<file path="src/rtl/run_pattern_generator.sv">
// Purpose: turns (bit, length) run commands into a serial bit stream on x, one bit per clk,
//          with back-to-back runs and no gap cycles.
// Ports  : clk, rst (sync, active-high); cmd_valid/cmd_bit/cmd_len with cmd_ready handshake;
//          x, x_active, run_done, busy outputs. z_pred is present only when PATGEN_ZPRED_EN
//          is defined (DET_LEN is declared only in that build).
module run_pattern_generator #(
  parameter int LEN_W    = 4,
  parameter bit IDLE_BIT = 1'b0
`ifdef PATGEN_ZPRED_EN
  ,
  parameter int DET_LEN  = 4
`endif
) (
  input  logic             clk,
  input  logic             rst,
  input  logic             cmd_valid,
  input  logic             cmd_bit,
  input  logic [LEN_W-1:0] cmd_len,
  output logic             cmd_ready,
  output logic             x,
  output logic             x_active,
  output logic             run_done,
  output logic             busy
`ifdef PATGEN_ZPRED_EN
  ,
  output logic             z_pred
`endif
);

  typedef enum logic {IDLE, RUN} state_t;

  state_t           state, state_nxt;
  logic             run_bit, run_bit_nxt;
  logic [LEN_W-1:0] remaining, remaining_nxt;
  logic             hold_full, hold_full_nxt;
  logic             hold_bit, hold_bit_nxt;
  logic [LEN_W-1:0] hold_len, hold_len_nxt;
  logic             x_nxt;
  logic             accept;
  logic             cmd_live;
  logic             last_bit;

  assign cmd_ready = !hold_full;
  assign accept    = cmd_valid & cmd_ready;
  // Null commands are consumed by the handshake but never touch run or hold.
  assign cmd_live  = accept && (cmd_len != '0);
  assign last_bit  = (state == RUN) && (remaining == LEN_W'(1));

  assign x_active  = (state == RUN);
  assign run_done  = last_bit;
  assign busy      = x_active | hold_full;

  always_comb begin
    state_nxt     = state;
    run_bit_nxt   = run_bit;
    remaining_nxt = remaining;
    hold_full_nxt = hold_full;
    hold_bit_nxt  = hold_bit;
    hold_len_nxt  = hold_len;
    case (state)
      IDLE: begin
        if (cmd_live) begin
          state_nxt     = RUN;
          run_bit_nxt   = cmd_bit;
          remaining_nxt = cmd_len;
        end
      end
      RUN: begin
        if (last_bit) begin
          // Hand over to the next run on this edge so x never gaps.
          // cmd_ready is low whenever hold is full, so the two sources never collide.
          hold_full_nxt = 1'b0;
          if (hold_full && (hold_len != '0)) begin
            run_bit_nxt   = hold_bit;
            remaining_nxt = hold_len;
          end else if (cmd_live) begin
            run_bit_nxt   = cmd_bit;
            remaining_nxt = cmd_len;
          end else begin
            state_nxt     = IDLE;
            remaining_nxt = '0;
          end
        end else begin
          remaining_nxt = remaining - LEN_W'(1);
          if (cmd_live) begin
            hold_full_nxt = 1'b1;
            hold_bit_nxt  = cmd_bit;
            hold_len_nxt  = cmd_len;
          end
        end
      end
      default: begin
        state_nxt     = IDLE;
        remaining_nxt = '0;
      end
    endcase
    x_nxt = (state_nxt == RUN) ? run_bit_nxt : IDLE_BIT;
  end

  always_ff @(posedge clk) begin
    if (rst) begin
      state     <= IDLE;
      run_bit   <= 1'b0;
      remaining <= '0;
      hold_full <= 1'b0;
      hold_bit  <= 1'b0;
      hold_len  <= '0;
      x         <= IDLE_BIT;
    end else begin
      state     <= state_nxt;
      run_bit   <= run_bit_nxt;
      remaining <= remaining_nxt;
      hold_full <= hold_full_nxt;
      hold_bit  <= hold_bit_nxt;
      hold_len  <= hold_len_nxt;
      x         <= x_nxt;
    end
  end

`ifdef PATGEN_ZPRED_EN
  localparam int CW = $clog2(DET_LEN + 1);

  // same_cnt = length of the streak that the current x value belongs to, saturating.
  // z_pred is registered from it, so it reports the streak ending in the previous cycle.
  logic [CW-1:0] same_cnt;

  always_ff @(posedge clk) begin
    if (rst) begin
      same_cnt <= '0;
      z_pred   <= 1'b0;
    end else begin
      z_pred <= (same_cnt >= CW'(DET_LEN));
      if (x_nxt == x)
        same_cnt <= (same_cnt >= CW'(DET_LEN)) ? same_cnt : same_cnt + CW'(1);
      else
        same_cnt <= CW'(1);
    end
  end
`endif

endmodule

</file>
<file path="config.mk">
export PLATFORM = ihp-sg13g2
export DESIGN_NAME = run_pattern_generator
export DESIGN_NICKNAME = d
export VERILOG_FILES = /design/src/rtl/run_pattern_generator.sv
export SDC_FILE = /design/constraint.sdc
export NUM_CORES = 1
export LEC_CHECK = 0
export BUFFER_PORTS_ARGS = -buffer_cell sg13g2_buf_1
export CAP_MARGIN = 5
export CORE_AREA = 18 18 81 84
export CTS_CLUSTER_DIAMETER = 200
export CTS_CLUSTER_SIZE = 5
export DETAILED_ROUTE_END_ITERATION = 6
export DIE_AREA = 0 0 99 102
export MAX_ROUTING_LAYER = Metal4
export PLACE_DENSITY = 0.53
export SYNTH_ARGS = -nofsm -noshare
export SYNTH_HDL_FRONTEND = slang
export SYNTH_SLANG_ARGS = --single-unit
</file>
<file path="constraint.sdc">
create_clock -name clk -period 2.7 [get_ports clk]
set_clock_uncertainty 0.05 [all_clocks]
set_input_delay 0.54 -clock clk [delete_from_list [all_inputs] [get_ports clk]]
set_output_delay 0.54 -clock clk [all_outputs]
set_load 0.03 [all_outputs]
</file>
# Word-level counts from Yosys, hierarchy flattened
# Cells that the tools add are included.
# totals
ff_bits	13
input_bits	8
output_inout_bits	5
elab_cells	40
# classes
addsub	1
eq_ne	2
muxes	15
bitwise_logic	5
n_reduce_logical	10
# op_table
op	n
4-bit 2-to-1 mux	4
1-bit 2-to-1 mux	8
4-bit case mux with 2 select lines	1
4-bit nonzero test	2
4-bit by 1-bit equality test with 1-bit output (second input constant)	1
1-bit case mux with 2 select lines	2
4-bit by 1-bit subtractor with 4-bit output (second input constant)	1
1-bit logical AND	3
1-bit inverter	3
3-bit AND reduction	1
2-bit != test (second input constant)	1
2-bit AND reduction	1
2-bit nonzero test	1
2-bit OR reduction	1
1-bit AND	1
1-bit logical NOT	1
1-bit OR	1

# Longest topological paths before layout
# Gate-level depths: netlist of run 1.
# depth
word_depth	9
mapped_depth	5

# Worst setup path after synthesis of run 1
# OpenSTA, ideal clock, no wires.
# synth_path
path_type	register to output
start	reg state (netlist: x_active)
end	out run_done
arrival_time_ps	793
t_required_ps	2110
path_slack_ps	1317
path_stages_with_launch	3
n_path_buf	0
path_cell_list	dfrbpq_1 -> inv_1 -> nor3_1
# synth_between
elab_chain_cells	1
# synth_rtl
element	line	rtl
start, declared	32	state_t state, state_nxt;
start signal, assigned	110	state <= state_nxt;
1-bit logical AND	47	assign last_bit = (state == RUN) && (remaining == LEN_W'(1));
end, declared	22	output logic run_done,
# Every way passes these cells.

# Worst setup path in the final report of run 1
# Ends and elaborated chain as after synthesis.

==> results of run 1 <==
-- tightest hold or removal path, cell delays in order, from the launching register on --
cell,delay (ns)
dfrbpq_1,0.20
nand2_1,0.03
a21oi_1,0.05
-- flip-flops by register name (all words and copies together) (netlist names) --
| name | cells |
|---|---|
| hold_bit | 1 |
| hold_full | 1 |
| hold_len | 4 |
| remaining | 4 |
| run_bit | 1 |
| x | 1 |
| x_active | 1 |
-- layout by cell type, fill, tap and decap left out, drive strengths merged, types with 3 or more instances in the layout --
cell type,synthesis,final
buf,5,19
a21oi,15,15
o21ai,13,13
dfrbpq,13,13
tiehi,1,13
nand2,10,10
nand3,9,9
inv,3,4
a22oi,4,4
nor2,3,3
nand3b,3,3
-- layer usage --
| metal | global-route usage | up-vias | routed length [um] |
|---|---|---|---|
| Metal5 | - | - | 0 |
| Metal4 | 0 | 0 | 73 |
| Metal3 | 0.0710 | 14 | 1290 |
| Metal2 | 0.0907 | 323 | 1320 |
| Metal1 | - | 396 | - |
-- power breakdown --
group / internal, W / switching, W / total (W)
combinational: 0.0000264 / 0.0000475 / 0.0000739
clock: 0.0000235 / 0.0000397 / 0.0000634
sequential: 0.000278 / 0.0000116 / 0.000290
-- final cells by class --
type	instances	area, um2	share of cell area
inverter	3	16.3	0.0101
sequential	13	637	0.394
clock buffer	3	27.2	0.0169
multi-input combinational	74	719	0.445
clock inverter	1	5.44	0.00337
tie	13	94.3	0.0584
timing repair buffer	16	116	0.0719
-- cells by family after synthesis --
kind of cell	count (synthesis)
buffers and inverters	8
xor gates and xnor gates	2
AOI/OAI and AO/OA	34
other	1
DFF	13
and+or+nand+nor	38
-- final timing paths --
kind | endpoint
min | x$_SDFF_PP0_
max reg2reg | remaining[1]$_SDFFE_PP0P_
min reg2reg | x$_SDFF_PP0_
max | run_done
-- Yosys cell counts --
library cell  instances  area share
a21o_1                1      0.0089
a21oi_1              14       0.089
a21oi_2               1       0.010
a221oi_1              1       0.010
a22oi_1               4       0.030
and2_1                2       0.013
and3_1                2       0.018
buf_1                 2       0.010
buf_2                 2       0.013
buf_4                 1       0.010
dfrbpq_1             13        0.45
inv_1                 3       0.011
nand2_1               9       0.046
nand2_2               1      0.0076
nand2b_1              1      0.0064
nand3_1               9       0.057
nand3b_1              3       0.027
nand4_1               1      0.0076
nor2_1                3       0.015
nor2b_1               1      0.0064
nor2b_2               1      0.0089
nor3_1                2       0.013
o21ai_1              13       0.083
or2_1                 1      0.0064
or4_1                 2       0.020
tiehi                 1      0.0051
xnor2_1               1       0.010
xor2_1                1       0.010
-- metrics by stage --
stage          hold WS (ns)  power, W
2_1_floorplan         0.229  0.000349
3_3_place_gp          0.244  0.000370
3_5_place_dp          0.251  0.000369
4_1_cts               0.272  0.000430
5_1_grt               0.303  0.000449
6_report              0.267  0.000427
==> results.md, run 1 <==
* Post-Syn Area at 0.00143 mm2
* Die span in x at 99 um
* Total Routed Length at 2.68 mm
* Antenna violations before repair at 0
* Synth Instances at 96
* Post-route ant nets at 0
* Hold buffer count at cts at 0
* Endpoints failing setup at 0
* Largest family of logic cells by synthesized area: simple AND/OR/NAND/NOR gates
* Compound-Gate Fraction of Synth Area at 0.231
* Synthesis warning total at 1
* Post-synthesis simple-gate area fraction at 0.252
* Max Freq at 0.627 GHz
* Placed cells at 119
* Clock-pin slew on the worst setup and hold paths at 0.07 ns
* Dpl hpwl at 2.09 mm
* CTS Root Cell: buf_2
* Routed WL per cell at 21.8 um
* CTS resizes at 0
* CTS Buf Count at 3
* Hold path cells at 2
* Die height at 102 um
* Static leakage at 152 nW
* Count of non-filler cells in the finished layout at 123
* Max-fanout violation count at 0
* H-Tree Level Count at 1
* # Max-Cap Violations at 0
* Post-route DRC at 0
* Final Max Tran Viols at 0
* Initial Utilization at 0.356
* Post-synthesis xor/xnor area fraction at 0.0204
* TNS Setup at 0 ns
* Final instance area at 0.00161 mm2
* Synth cell types at 28
* Grt ovf at 0
* DIE AREA at 0.0101 mm2
* CTS tree: built
* Vias per cell at 5.96
* Diode count at 0
* Crit start category: register
* Largest net degree at the start of global routing at 9
* Critical path class: register to primary output
* Fraction of layout cells with a size suffix above 1 at 0.0488
* Total track usage at 0.0553
* TAP cells at 0
* Synth-to-layout area growth at 13.2%
* Worst Hold Class: register to register
* Worst Path Required at 2.11 ns
* PortBufs at 12
* Kind of cell adding the most delay to the critical path: buffers and inverters
* Syn Area/Cell at 14.9 um2
* Critical Path AT at 1.01 ns
* R2R Setup Slk at 1.51 ns
* Longest Clk Path Bufs at 2
* Final hold vios at 0
* Levels on crit path at 3
* R2r worst-path depth at 5
* Worst slack, placed at 1.22 ns
* Minimum clock period at 1.60 ns
* Post-synthesis sequential area ratio at 0.447
* Worst-Margin Slew at 0.345 ns
* Setup repair bufs after CTS at 0
* Nature of the critical path endpoint: primary output
* Worst path slowest cell: dfrbpq_1
* Worst skew pair latency at 0.17 ns
* Synthesized flop and latch total at 13
* Multiplexer share of the synthesized area at 0
* Setup ws final at 1.10 ns
* R2r startpoint: remaining[1]$_SDFFE_PP0P_
* Core area at 0.00401 mm2
* Worst-path cell chain: inv_1, nor3_1, buf_1
* Row cnt at 17
* HP Start: run_bit$_SDFF_PP0_
* VDD IR-drop max at 1500 uV
* Max FO, Critical Path at 8
* Vias in the first global route at 786
* Unrepaired setup endpoints after global routing: false
* I/O pin cnt at 13
* DRT Pass-1 Iters at 4
* Placed inst area at 0.00158 mm2
* CP Buf/Inv Count at 2
* Final core utilization at 0.403
* NumNets Final at 132
* Outcome: finished clean
* Rel. slew slack at 0.863
* Clock Sinks at 13
* Via count at 733
* Power per cell area at 264 mW/mm2
* Crit share post-route at 0.591
* Drt first-iter violations at 29
* Placer Congestion at 0.584
* CP startpoint: x_active$_SDFF_PP0_
* First-pass GRT wire length at 4.50 mm
* # fillers at 267
* CP max stage delay at 0.29 ns
Note: power is estimated with default switching activity, not from simulation.
==> run 2: changes to the inputs <==
--- a/config.mk
+++ b/config.mk
@@ -5,6 +5,7 @@
 export SDC_FILE = /design/constraint.sdc
 export NUM_CORES = 1
 export LEC_CHECK = 0
+export ABC_AREA = 1
 export BUFFER_PORTS_ARGS = -buffer_cell sg13g2_buf_1
 export CAP_MARGIN = 5
 export CORE_AREA = 18 18 81 84
@@ -13,7 +14,7 @@
 export DETAILED_ROUTE_END_ITERATION = 6
 export DIE_AREA = 0 0 99 102
 export MAX_ROUTING_LAYER = Metal4
-export PLACE_DENSITY = 0.53
+export PLACE_DENSITY = 0.52
 export SYNTH_ARGS = -nofsm -noshare
 export SYNTH_HDL_FRONTEND = slang
 export SYNTH_SLANG_ARGS = --single-unit
==> constraint.sdc (replaced) <==
create_clock -name clk -period 1.7 [get_ports clk]
set_clock_uncertainty 0.05 [all_clocks]
set_input_delay 0.34 -clock clk [delete_from_list [all_inputs] [get_ports clk]]
set_output_delay 0.34 -clock clk [all_outputs]
set_load 0.03 [all_outputs]
==> run 2 against run 1 <==
Net effect: wire length fell by 8.2%; synthesized cell count grew 10%; critical path depth unchanged; critical path type unchanged; critical endpoint unchanged; highest routed layer unchanged.
==> results.md, run 2 <==
* Vias per cell at 4.98 (was 5.96)
* Synth-to-layout area growth at 15.7% (was 13.2%)
* Multiplexer share of the synthesized area at 0 (unchanged)
* Count leader, synth: nand2_1 (was a21oi_1)
* Critical path class: register to primary output (unchanged)
* Top cells by area, synth: dfrbpq_1, nand2_1, a21oi_1 (was dfrbpq_1, a21oi_1, o21ai_1)
* Crit start category: register (unchanged)
* Placer Congestion at 0.581 (was 0.584)
* Max Freq at 0.734 GHz
* Compound-Gate Fraction of Synth Area at 0.142 (was 0.231)
* Power per cell area at 428 mW/mm2 (was 264 mW/mm2)
* Synth top area share at 0.452 (was 0.447)
* Worst skew pair latency at 0.18 ns (was 0.17 ns)
* Max-fanout violation count at 0 (unchanged)
* Static leakage at 150 nW (was 152 nW)
* Drt first-iter violations at 27 (was 29)
* Largest family of logic cells by synthesized area: simple AND/OR/NAND/NOR gates (unchanged)
* Diode count at 0 (unchanged)
* Clock share of power at 0.150 (was 0.148)
* Placed cells at 132 (was 119)
* Placed inst area at 0.00160 mm2 (was 0.00158 mm2)
* Die height at 102 um (unchanged)
* Post-route Metal2 wirelength at 1.37 mm (was 1.32 mm)
* Sw Share at 0.235 (was 0.231)
* VDD IR-drop max at 2370 uV (was 1500 uV)
* Synthesis warning total at 1 (unchanged)
* Syn Area/Cell at 13.3 um2 (was 14.9 um2)
* Rel. slew slack at 0.859 (was 0.863)
* Synth cell types at 19 (was 28)
* DRT Pass-1 Iters at 4 (unchanged)
* Worst path slowest cell: dfrbpq_1 (unchanged)
* Worst-path cell chain: inv_1, nor3_1, buf_1 (unchanged)
* Grt ovf at 0 (unchanged)
* Post-synthesis sequential area ratio at 0.452 (was 0.447)
* Max FO, Critical Path at 7 (was 8)
* # Max-Cap Violations at 0 (unchanged)
* Nature of the critical path endpoint: primary output (unchanged)
* Synth top cells by count: nand2_1, dfrbpq_1, a21oi_1 (was a21oi_1, dfrbpq_1, o21ai_1)
* Metal3 routed WL at 1.07 mm (was 1.29 mm)
* Minimum clock period at 1.36 ns
* Total track usage at 0.0541 (was 0.0553)
* Critical Path AT at 0.97 ns (was 1.01 ns)
* Core area at 0.00401 mm2 (unchanged)
* Initial Utilization at 0.352 (was 0.356)
* Post-route DRC at 0 (unchanged)
* Final instance area at 0.00163 mm2 (was 0.00161 mm2)
* Hold buffer count at cts at 0 (unchanged)
* CP max stage delay at 0.26 ns (was 0.29 ns)
* Post-route ant nets at 0 (unchanged)
* Final Max Tran Viols at 0 (unchanged)
* Setup repair bufs after CTS at 0 (unchanged)
* Routed WL per cell at 18.1 um (was 21.8 um)
* Sw Pwr at 0.000164 W (was 0.0000988 W)
* Biggest regs: hold_len: 4 flops, remaining: 4 flops (unchanged)
* TNS Setup at 0 ns (unchanged)
* CTS tree: built (unchanged)
* Die span in x at 99 um (unchanged)
* CTS Root Cell: buf_2 (unchanged)
* Total Routed Length at 2.46 mm (was 2.68 mm)
* Outcome: finished clean (unchanged)
* Crit share post-route at 0.801
* Fraction of layout cells with a size suffix above 1 at 0.103 (was 0.0488)
* CTS resizes at 0 (unchanged)
* Worst-Margin Slew at 0.354 ns (was 0.345 ns)
* Count of non-filler cells in the finished layout at 136 (was 123)
* Commonest non-fill, non-tap cell in the layout: nand2_1 (was buf_1)
* Sequential Power Share at 0.666 (was 0.679)
* Total internal power at 0.000534 W (was 0.000328 W)
* Largest net degree at the start of global routing at 9 (unchanged)
* TAP cells at 0 (unchanged)
* Post-synthesis xor/xnor area fraction at 0.0309 (was 0.0204)
* I/O pin cnt at 13 (unchanged)
* Post-synthesis simple-gate area fraction at 0.317 (was 0.252)
* Dpl hpwl at 2.03 mm (was 2.09 mm)
* Metal4 WL at 18 um (was 73 um)
* H-Tree Level Count at 1 (unchanged)
* NumNets Final at 145 (was 132)
* Post-Syn Area at 0.00141 mm2 (was 0.00143 mm2)
* Synthesized flop and latch total at 13 (unchanged)
* R2R Setup Slk at 0.48 ns (was 1.51 ns)
* Post-synth top flop: dfrbpq_1 (unchanged)
* Worst Path Required at 1.31 ns (was 2.11 ns)
* First-pass GRT wire length at 4.31 mm (was 4.50 mm)
* PortBufs at 12 (unchanged)
* Leading area contributor after synthesis: dfrbpq_1 (unchanged)
* DIE AREA at 0.0101 mm2 (unchanged)
* Endpoints failing setup at 0 (unchanged)
* Worst Hold Class: primary input to register (was register to register)
* Row cnt at 17 (unchanged)
* Longest Clk Path Bufs at 2 (unchanged)
* Most frequent cells in the layout: nand2_1, buf_1, dfrbpq_1, tiehi, a21oi_1 (was buf_1, a21oi_1, o21ai_1, dfrbpq_1, tiehi)
* Vias in the first global route at 755 (was 786)
* Antenna violations before repair at 0 (unchanged)
* CTS Buf Count at 3 (unchanged)
* Synth Instances at 106 (was 96)
* Final hold vios at 0 (unchanged)
* Clock Sinks at 13 (unchanged)
* Combinational share of power at 0.184 (was 0.173)
* Clock-pin slew on the worst setup and hold paths at 0.09 ns (was 0.07 ns)
* Unrepaired setup endpoints after global routing: false (unchanged)
* Via count at 677 (was 733)
## run 2: layout make-up
| type | count | area [um2] |
|---|---|---|
| Multi-Input combinational cell | 79 | 689 |
| Tie cell | 13 | 94.3 |
| Clock inverter | 1 | 5.44 |
| Timing Repair Buffer | 14 | 102 |
| Fill cell | 277 | 2380 |
| Clock buffer | 3 | 27.2 |
| Inverter | 13 | 76.2 |
| Sequential cell | 13 | 637 |
## run 2: metal layers
| layer | share of wire | GRT usage |
|---|---|---|
| Metal4 | 0.0073 | 0 |
| Metal3 | 0.44 | 0.0628 |
| Metal5 | 0 | - |
| Metal2 | 0.56 | 0.0973 |
## run 2: metrics by stage
step	setup slack [ns]	hold slack (ns)	util	total power [W]
6_report	0.338	0.272	0.407	0.000699
5_1_grt	0.196	0.262	0.407	0.000742
4_1_cts	0.286	0.271	0.407	0.000707
3_5_place_dp	0.354	0.259	0.399	0.000605
3_3_place_gp	0.377	0.262	0.399	0.000606
2_1_floorplan	0.382	0.236	-	0.000569
## run 2: cells by family after synthesis
group,after synthesis
flip-flops,13
AO/OA/AOI/OAI,22
other,1
AND/OR/NAND/NOR,54
buffers and inverters,13
XOR/XNOR,3
## run 2: critical path: cells and delay by family (launching register included)
| kind | cells | cell delay (ns) |
|---|---|---|
| DFF | 1 | 0.26 |
| and+or+nand+nor | 1 | 0.21 |
| buffers and inverters | 2 | 0.34 |
## run 2: final timing paths
| check | cells past startpoint | from | endpoint |
|---|---|---|---|
| min reg2reg | 2 | remaining[3]$_SDFFE_PP0P_ | remaining[3]$_SDFFE_PP0P_ |
| max | 3 | x_active$_SDFF_PP0_ | run_done |
| max reg2reg | 6 | remaining[0]$_SDFFE_PP0P_ | hold_len[1]$_SDFFE_PP0P_ |
| min | 3 | cmd_bit | hold_bit$_SDFFE_PP0P_ |
## run 2: power by group through the flow
stage	logic, W	clock network (W)	registers (W)
final	0.000128	0.000105	0.000465
after global routing	0.000149	0.000126	0.000467
after CTS	0.000130	0.000111	0.000465
after detailed placement	0.000129	0	0.000475
after global placement	0.000130	0	0.000475
after floorplan	0.0000956	0	0.000473
==> run 3: changes to the inputs <==
--- a/config.mk
+++ b/config.mk
@@ -14,7 +14,7 @@
 export DETAILED_ROUTE_END_ITERATION = 6
 export DIE_AREA = 0 0 99 102
 export MAX_ROUTING_LAYER = Metal4
-export PLACE_DENSITY = 0.52
+export PLACE_DENSITY = 0.54
 export SYNTH_ARGS = -nofsm -noshare
 export SYNTH_HDL_FRONTEND = slang
 export SYNTH_SLANG_ARGS = --single-unit
==> constraint.sdc (replaced) <==
create_clock -name clk -period 1.2 [get_ports clk]
set_clock_uncertainty 0.05 [all_clocks]
set_input_delay 0.24 -clock clk [delete_from_list [all_inputs] [get_ports clk]]
set_output_delay 0.24 -clock clk [all_outputs]
set_load 0.03 [all_outputs]
==> run 3 against run 2 <==
Net effect: flip-flop and latch count stayed put; wire length is 3.5% higher; via count is 9.0% higher; largest power group unchanged; global-route usage is 0.27 points higher; register-to-register slack worse by 0.33 ns; critical path type unchanged; utilization is 1.1 points higher; critical path depth stayed put; count of clock-buffer cells in the layout stayed put; sequential power is 42% higher; non-clock buffer count is 3 higher.
==> results.md, run 3 (synthesis gave the netlist of run 2 again) <==
* Outcome: finished clean (unchanged)
* Total internal power at 0.000766 W (was 0.000534 W)
* Power per cell area at 601 mW/mm2 (was 428 mW/mm2)
* Critical Path AT at 0.80 ns (was 0.97 ns)
* Die span in x at 99 um (unchanged)
* DIE AREA at 0.0101 mm2 (unchanged)
* Routed WL per cell at 18.3 um (was 18.1 um)
* Minimum clock period at 1.09 ns
* Static leakage at 148 nW (was 150 nW)
* First-pass GRT wire length at 4.46 mm (was 4.31 mm)
* CTS tree: built (unchanged)
* Placer Congestion at 0.582 (was 0.581)
* DRT Pass-1 Iters at 4 (unchanged)
* CTS Buf Count at 3 (unchanged)
* Nature of the critical path endpoint: primary output (unchanged)
* Total Routed Length at 2.55 mm (was 2.46 mm)
* Clock-pin slew on the worst setup and hold paths at 0.08 ns (was 0.09 ns)
* Worst Path Required at 0.91 ns (was 1.31 ns)
* Max Freq at 0.918 GHz
* Crit start category: register (unchanged)
* Total track usage at 0.0569 (was 0.0541)
* Final hold vios at 0 (unchanged)
* Most frequent cells in the layout: nand2_1, tiehi, a21oi_1, buf_1 (was nand2_1, buf_1, dfrbpq_1, tiehi, a21oi_1)
* Hold buffer count at cts at 0 (unchanged)
* Endpoints failing setup at 0 (unchanged)
* CTS Root Cell: buf_2 (unchanged)
* R2r startpoint: remaining[1]$_SDFFE_PP0P_ (was remaining[0]$_SDFFE_PP0P_)
* Dpl hpwl at 2.10 mm (was 2.03 mm)
* Via count at 738 (was 677)
* Grt ovf at 0 (unchanged)
* Initial Utilization at 0.352 (unchanged)
* I/O pin cnt at 13 (unchanged)
* Post-route DRC at 0 (unchanged)
* Clock share of power at 0.148 (was 0.150)
* Sequential Power Share at 0.656 (was 0.666)
* Max-fanout violation count at 0 (unchanged)
* Reg-to-reg endpoint: hold_len[2]$_SDFFE_PP0P_ (was hold_len[1]$_SDFFE_PP0P_)
* Critical path class: register to primary output (unchanged)
* Max FO, Critical Path at 4 (was 7)
* # fillers at 273 (was 277)
* Fraction of layout cells with a size suffix above 1 at 0.165 (was 0.103)
* Final Max Tran Viols at 0 (unchanged)
* Crit share post-route at 0.908
* Unrepaired setup endpoints after global routing: false (unchanged)
* PortBufs at 12 (unchanged)
* Drt first-iter violations at 19 (was 27)
* Largest net degree at the start of global routing at 9 (unchanged)
* Hold path cells at 3 (unchanged)
* TNS Setup at 0 ns (unchanged)
* Vias per cell at 5.31 (was 4.98)
* Setup ws final at 0.110 ns (was 0.338 ns)
* Rel. slew slack at 0.924 (was 0.859)
* Vias in the first global route at 767 (was 755)
* R2R Setup Slk at 0.15 ns (was 0.48 ns)
* Post-route ant nets at 0 (unchanged)
* Combinational share of power at 0.196 (was 0.184)
* Worst skew pair latency at 0.18 ns (about the same)
* Sw Share at 0.239 (was 0.235)
* Longest Clk Path Bufs at 2 (unchanged)
* Die height at 102 um (unchanged)
* Worst Hold Class: primary input to register (unchanged)
* Sw Pwr at 0.000241 W (was 0.000164 W)
* Biggest regs: hold_len: 4 flops, remaining: 4 flops (unchanged)
* NumNets Final at 148 (was 145)
* Diode count at 0 (unchanged)
* Row cnt at 17 (unchanged)
* Worst-Margin Slew at 0.190 ns (was 0.354 ns)
* # Max-Cap Violations at 0 (unchanged)
* Synth-to-layout area growth at 18.9% (was 15.7%)
* Worst-case hold path end point: hold_bit$_SDFFE_PP0P_ (unchanged)
* Clock Sinks at 13 (unchanged)
* TAP cells at 0 (unchanged)
* Antenna violations before repair at 0 (unchanged)
* VDD IR-drop max at 3150 uV (was 2370 uV)
* H-Tree Level Count at 1 (unchanged)
* R2r worst-path depth at 7 (was 6)
* Commonest non-fill, non-tap cell in the layout: nand2_1 (unchanged)
* HP Start: cmd_bit (unchanged)
* Core area at 0.00401 mm2 (unchanged)
* Worst slack, placed at 0.0167 ns (was 0.354 ns)
-- run 3: what timing repair did --
| item | CTS | global route |
|---|---|---|
| setup endpoints to repair | 0 | 6 |
| setup buffers | 0 | 1 |
| endpoints found under the hold margin | 0 | 0 |
| resized for setup | 0 | 6 |
-- run 3: critical path: stages (launching register included) --
cell	delay, ns
dfrbpq_1	0.22
nand2b_2	0.14
nor3_2	0.12
buf_2	0.15
-- run 3: cell type report --
| cell class | instances | area (um2) | area share |
|---|---|---|---|
| Sequential cell | 13 | 640 | 0.382 |
| Clock buffer | 3 | 27.2 | 0.0162 |
| Tie cell | 13 | 94.3 | 0.0563 |
| Multi-Input combinational cell | 79 | 700 | 0.418 |
| Inverter | 13 | 76.2 | 0.0455 |
| Clock inverter | 1 | 5.44 | 0.00325 |
| Timing Repair Buffer | 17 | 132 | 0.0790 |
-- run 3: how the worst max path moves through the flow --
stage                                    startpoint                         to  slack [ns]
after floorplan                 x_active$_SDFF_PP0_         run_bit$_SDFF_PP0_        0.07
after global placement                   cmd_len[0]  remaining[2]$_SDFFE_PP0P_        0.03
after detailed placement                 cmd_len[0]  remaining[2]$_SDFFE_PP0P_        0.02
after CTS                       x_active$_SDFF_PP0_                       busy        0.03
after global routing            x_active$_SDFF_PP0_                       busy       0.005
final                     remaining[1]$_SDFFE_PP0P_                   run_done        0.11
-- run 3: power groups by stage --
stage / clock, W / sequential [W] / combinational [W]
after floorplan: 0 / 0.000671 / 0.000137
after global placement: 0 / 0.000673 / 0.000190
after detailed placement: 0 / 0.000673 / 0.000192
after CTS: 0.000157 / 0.000659 / 0.000192
after global routing: 0.000180 / 0.000663 / 0.000227
final: 0.000149 / 0.000661 / 0.000197
-- run 3: stage by stage --
stage	cells	instance area, um2	power (W)	util	hold WS (ns)
floorplan	118	1500	0.000808	-	0.236
detailed placement	134	1620	0.000865	0.405	0.270
CTS	138	1650	0.00101	0.413	0.167
global placement	134	1620	0.000863	0.405	0.276
finish	139	1680	0.00101	0.418	0.170
global route	139	1680	0.00107	0.418	0.166
-- run 3: layer usage --
layer,share of wire,wire (um),global-route usage,vias to the layer above
Metal1,-,-,-,400
Metal5,0,0,-,-
Metal2,0.53,1350,0.103,330
Metal3,0.46,1170,0.0647,8
Metal4,0.013,32,0.000940,0
